<file path="src/rtl/serial_pattern_gen.sv">
// serial_pattern_gen: MSB-first serial pattern transmitter with repeat count
// and idle gap cycles between frames. Outputs decode from registered state.
// Optional build macro SPG_PARITY_EN appends an even-parity bit to every frame.
//
// state   | meaning
// --------+----------------------------------------------------------
// S_IDLE  | waiting for start; pattern and repeat count captured on start
// S_SHIFT | driving pattern (or parity) bits on sout
// S_GAP   | idle cycles between consecutive frames
// S_DONE  | one-cycle done pulse, then back to idle
module serial_pattern_gen #(
    parameter int PAT_W = 4,
    parameter int CNT_W = 4,
    parameter int GAP   = 1
) (
    input  logic             clk,
    input  logic             rst,
    input  logic             start,
    input  logic [PAT_W-1:0] pattern,
    input  logic [CNT_W-1:0] repeat_cnt,
    output logic             sout,
    output logic             sout_valid,
    output logic             busy,
    output logic             done
);

    typedef enum logic [3:0] {
        S_IDLE  = 4'b0001,
        S_SHIFT = 4'b0010,
        S_GAP   = 4'b0100,
        S_DONE  = 4'b1000
    } state_t;

    localparam int BI_W  = (PAT_W > 1) ? $clog2(PAT_W) : 1;
    localparam int GAP_W = (GAP > 1) ? $clog2(GAP) : 1;
    localparam logic [BI_W-1:0]  BIT_LOAD = BI_W'(PAT_W - 1);
    // Gap counter counts down to zero, so it is loaded with GAP-1.
    localparam logic [GAP_W-1:0] GAP_LOAD = GAP_W'((GAP > 0) ? GAP - 1 : 0);

    state_t             state_q, state_d;
    logic [PAT_W-1:0]   shift_q, shift_d;
    logic [PAT_W-1:0]   pat_hold_q, pat_hold_d;
    logic [CNT_W-1:0]   rep_left_q, rep_left_d;
    logic [BI_W-1:0]    bit_idx_q, bit_idx_d;
    logic [GAP_W-1:0]   gap_q, gap_d;
    logic               frame_end;
`ifdef SPG_PARITY_EN
    logic               par_q, par_d;
`endif

    // State and datapath registers, cleared asynchronously
    always_ff @(posedge clk or posedge rst) begin
        if (rst) begin
            state_q    <= S_IDLE;
            shift_q    <= '0;
            pat_hold_q <= '0;
            rep_left_q <= '0;
            bit_idx_q  <= '0;
            gap_q      <= '0;
`ifdef SPG_PARITY_EN
            par_q      <= 1'b0;
`endif
        end else begin
            state_q    <= state_d;
            shift_q    <= shift_d;
            pat_hold_q <= pat_hold_d;
            rep_left_q <= rep_left_d;
            bit_idx_q  <= bit_idx_d;
            gap_q      <= gap_d;
`ifdef SPG_PARITY_EN
            par_q      <= par_d;
`endif
        end
    end

    // Next-state and datapath update
    always_comb begin
        state_d    = state_q;
        shift_d    = shift_q;
        pat_hold_d = pat_hold_q;
        rep_left_d = rep_left_q;
        bit_idx_d  = bit_idx_q;
        gap_d      = gap_q;
        frame_end  = 1'b0;
`ifdef SPG_PARITY_EN
        par_d      = par_q;
`endif
        case (state_q)
            S_IDLE: begin
                if (start) begin
                    pat_hold_d = pattern;
                    shift_d    = pattern;
                    rep_left_d = (repeat_cnt == '0) ? CNT_W'(1) : repeat_cnt;
                    bit_idx_d  = BIT_LOAD;
                    state_d    = S_SHIFT;
                end
            end
            S_SHIFT: begin
                shift_d   = shift_q << 1;
                bit_idx_d = bit_idx_q - 1'b1;
`ifdef SPG_PARITY_EN
                // Last pattern bit is followed by one parity cycle.
                if (par_q) begin
                    par_d     = 1'b0;
                    frame_end = 1'b1;
                end else if (bit_idx_q == '0) begin
                    par_d     = 1'b1;
                    bit_idx_d = bit_idx_q;
                end
`else
                if (bit_idx_q == '0) frame_end = 1'b1;
`endif
                if (frame_end) begin
                    bit_idx_d = BIT_LOAD;
                    shift_d   = pat_hold_q;
                    if (rep_left_q == CNT_W'(1)) begin
                        state_d = S_DONE;
                    end else begin
                        rep_left_d = rep_left_q - 1'b1;
                        if (GAP > 0) begin
                            state_d = S_GAP;
                            gap_d   = GAP_LOAD;
                        end
                    end
                end
            end
            S_GAP: begin
                if (gap_q == '0) state_d = S_SHIFT;
                else             gap_d   = gap_q - 1'b1;
            end
            S_DONE:  state_d = S_IDLE;
            default: state_d = S_IDLE;
        endcase
    end

    // Moore output decode
    always_comb begin
        sout_valid = (state_q == S_SHIFT);
        busy       = (state_q == S_SHIFT) || (state_q == S_GAP);
        done       = (state_q == S_DONE);
`ifdef SPG_PARITY_EN
        sout       = sout_valid && (par_q ? (^pat_hold_q) : shift_q[PAT_W-1]);
`else
        sout       = sout_valid && shift_q[PAT_W-1];
`endif
    end

endmodule

</file>
<file path="config.mk">
export PLATFORM = asap7
export DESIGN_NAME = serial_pattern_gen
export DESIGN_NICKNAME = d
export VERILOG_FILES = /design/src/rtl/serial_pattern_gen.sv
export SDC_FILE = /design/constraint.sdc
export NUM_CORES = 1
export LEC_CHECK = 0
export BUFFER_PORTS_ARGS = -buffer_cell BUFx2_ASAP7_75t_R
export CAP_MARGIN = 20
export CORE_MARGIN = 1
export CORE_UTILIZATION = 46
export CORNER = BC
export CTS_BUF_LIST = BUFx4_ASAP7_75t_R BUFx8_ASAP7_75t_R
export CTS_CLUSTER_DIAMETER = 10
export DETAILED_ROUTE_END_ITERATION = 8
export PLACE_DENSITY = 0.67
export RECOVER_POWER = 100
export SYNTH_ARGS = -nofsm -noshare
export SYNTH_HDL_FRONTEND = slang
export SYNTH_SLANG_ARGS = --single-unit
export TNS_END_PERCENT = 20
</file>
<file path="constraint.sdc">
# times in ps, capacitances in fF
create_clock -name clk -period 490 [get_ports clk]
set_input_delay 98 -clock clk [delete_from_list [all_inputs] [get_ports clk]]
set_output_delay 98 -clock clk [all_outputs]
set_load 0.5 [all_outputs]
</file>
==> results.md <==
- Status: finished, final reports clean
- M2 Wirelength: 106 um
- Most frequent cells in the layout: 18 x DFFASRHQNx1, 18 x TIEHIx1, 14 x BUFx2
- Hpwl dp: 203 um
- Worst setup SP type: register
- Total Power: between 0.2 and 0.3 mW
- Psw: between 0.09 and 0.1 mW
- Vias in the first global route: 998
- Post-synth cell types: 29
- Async S/R FF share, synth: 100.0%
- Cts hold-fix bufs: 0
- Worst hold path class: register to register
- Core Util, Final: 55.26%
- I/O pins: 15
- Area grow syn2layout: 15.82%
- Placement Setup Slack: about 240 ps
- Pin count of the biggest net entering global routing: 19
- FF-to-FF Start: state_q[0]
- Worst hold start: shift_q[3]
- 1st-pass router iterations: 3
- Min Tclk post-route: approximately 330 ps
- Post-route cell area: 17.93 sq um
- Final Hold Vio Count: 0
- Area of the multi-input gates: around 7 sq um
- Synth Instances: around 110
- Setup TNS: 0 ps
- RSZ-0062 raised after global routing: no
- GRT Overall Usage: under 10%
- Critical Path RT: 392 ps
- Final setup fails: 0
- Diodes inserted: 0
- Largest family of logic cells by synthesized area: simple AND/OR/NAND/NOR gates
- Initial Utilization: 47.71%
- Internal power: approximately 0.16 mW
- Routed via count: between 1000 and 1500
- Total wire length: roughly 270 um
- Fillers: about 170
- M3 WL post-DR: about 130 um
- DR WL M4: 17 um
- Comb pwr share: a little over two fifths
- Setup crit end kind: output port
- Total global routing overflow: 0
- Max Freq: around 3000 MHz
- Switching share of power: roughly two fifths
- Buffers on Ports: 14
- Fraction of layout cells with a size suffix above 1: roughly a quarter
- Flops & latches, synth: 18
- Reg clk slew, reported paths: 15 ps
- Arr. time, crit path: between 200 and 250 ps
- Max VDD drop: roughly 6.3 mV
- Post-synthesis compound-gate area fraction: between 20% and 30%
- Sink Count: 18
- Initial drt markers: 9
- Register Area: between 6 and 7 sq um
- NumNets Final: about 150
- H-Tree Depth: 1
- Seq pwr share: around 45%
- Post_cts resized: 0
- Leak pwr: ~8 nW
- Die Height: 7.801 um
- Vias per Instance: roughly 6
- MaxCap Viol Count: 0
- First-pass GRT wire length: roughly 440 um
- Sequential share of the synthesized area: 44.07%
- Finished Layout Cells: ~180
- Simple-Gate Fraction of Synth Area: between 20% and 30%
- Residual DRC: 0
- Post-route ant nets: 0
- Post-Place Cells: approximately 170
- Reg2reg path depth: 5
- Drt wl/cell: approximately 1.5 um
- Pwr per Cell Area: between 10000 and 15000 nW/um^2
- Tcrit/Tclk final: around 67%
- Die Area: between 60 and 70 sq um
- Ys flop type: DFFASRHQNx1
- Yosys Warn Count: 1
- DP Area: about 18 sq um
- Max Slew Vio Count: 0
- Syn avg cell area: 0.1461 sq um
- Hold Worst Slack: approximately 48 ps
- Worst-margin pin slew: between 100 and 150 ps
- TritonCTS Buffers: 3
- Die W: a little under 8 um
- Core footprint: 32.46 sq um
- Clock network power share: between 10% and 20%
- Post-route setup slack: roughly 160 ps
- Layout Skew: about 1.8 ps
- XOR/XNOR Fraction of Synth Area: ~1.0%
- CTS tree: done
- Num rows: 21
- Crit path kind: register to output port
- Post-CTS setup buffer count: 0
- Worst-Skew Late Latency: approximately 38 ps
- CTS max path bufs: 2
- Critical path origin: state_q[0]
- Adder-Cell Fraction of Synth Area: 0%
- Synth Cell Area: approximately 15 sq um
- CP max FO: 16
- Cell chosen for the clock root: BUFx4
- Max-slew headroom: about two thirds
- Hold depth: 2
- Routability cong.: 0.4841
-- layout make-up --
cell class,instances,area share (%)
multi-input combinational,68,39.84
sequential,18,38.05
tap,42,6.829
timing repair buffer,14,5.691
tie,18,4.390
inverter,14,3.496
clock buffer,3,1.707
-- metal layers --
metal  GRT usage [%]  up-vias  part of all wire [%]
M1                 -      410                     -
M2             12.32      589                    40
M3             12.15       53                    50
M4             1.667       12                   6.4
M5             2.233        0                   3.4
M6                 0        0                     0
M7                 0        -                     0
-- power by group through the flow --
stage / registers, mW / logic, mW / clock network, mW
after floorplan: 0.109 / 0.114 / 0
after global placement: 0.118 / 0.109 / 0
after CTS: 0.117 / 0.110 / 0.0318
final: 0.117 / 0.109 / 0.0315
after detailed placement: 0.119 / 0.110 / 0
after global routing: 0.119 / 0.114 / 0.0330
-- state kept, by name, indices dropped and copies added, names as in the netlist --
signal	flops
pat_hold_q	4
bit_idx_q	2
shift_q	4
state_q	4
rep_left_q	4
-- cell families after synthesis --
kind of cell | after synthesis
simple gates | 37
compound gates | 30
buf+inv | 19
flops | 18
xor+xnor | 1
other cells | 1
-- synth_stat cells, drive strengths merged, types with 3 or more instances --
cell type  instances  share of area, %
AND2               4               2.3
AND3               4               2.3
AND4               3               2.0
AO21               7               4.0
AO32               6               4.5
BUF                5               4.7
DFFASRHQN         18                44
INV               14               4.3
NAND2             14               8.7
NOR2               5               2.8
OA21               8               5.3
OAI21              4               3.0
OR4                3               2.0
-- critical path: stages (launching register included) --
cell and delay (ps):
DFFASRHQNx1 55, INVx1 23, OR3x1 33, INVx1 42
AND2x2 25, BUFx2 12
-- final timing paths --
check	end	slack, ps
max	sout	161
min	shift_q[3]	48
max reg2reg	rep_left_q[1]	279
min reg2reg	shift_q[3]	48
max in group asynchronous	state_q[0]	361
min in group asynchronous	pat_hold_q[3]	84
Note: power is estimated with default switching activity, not from simulation.
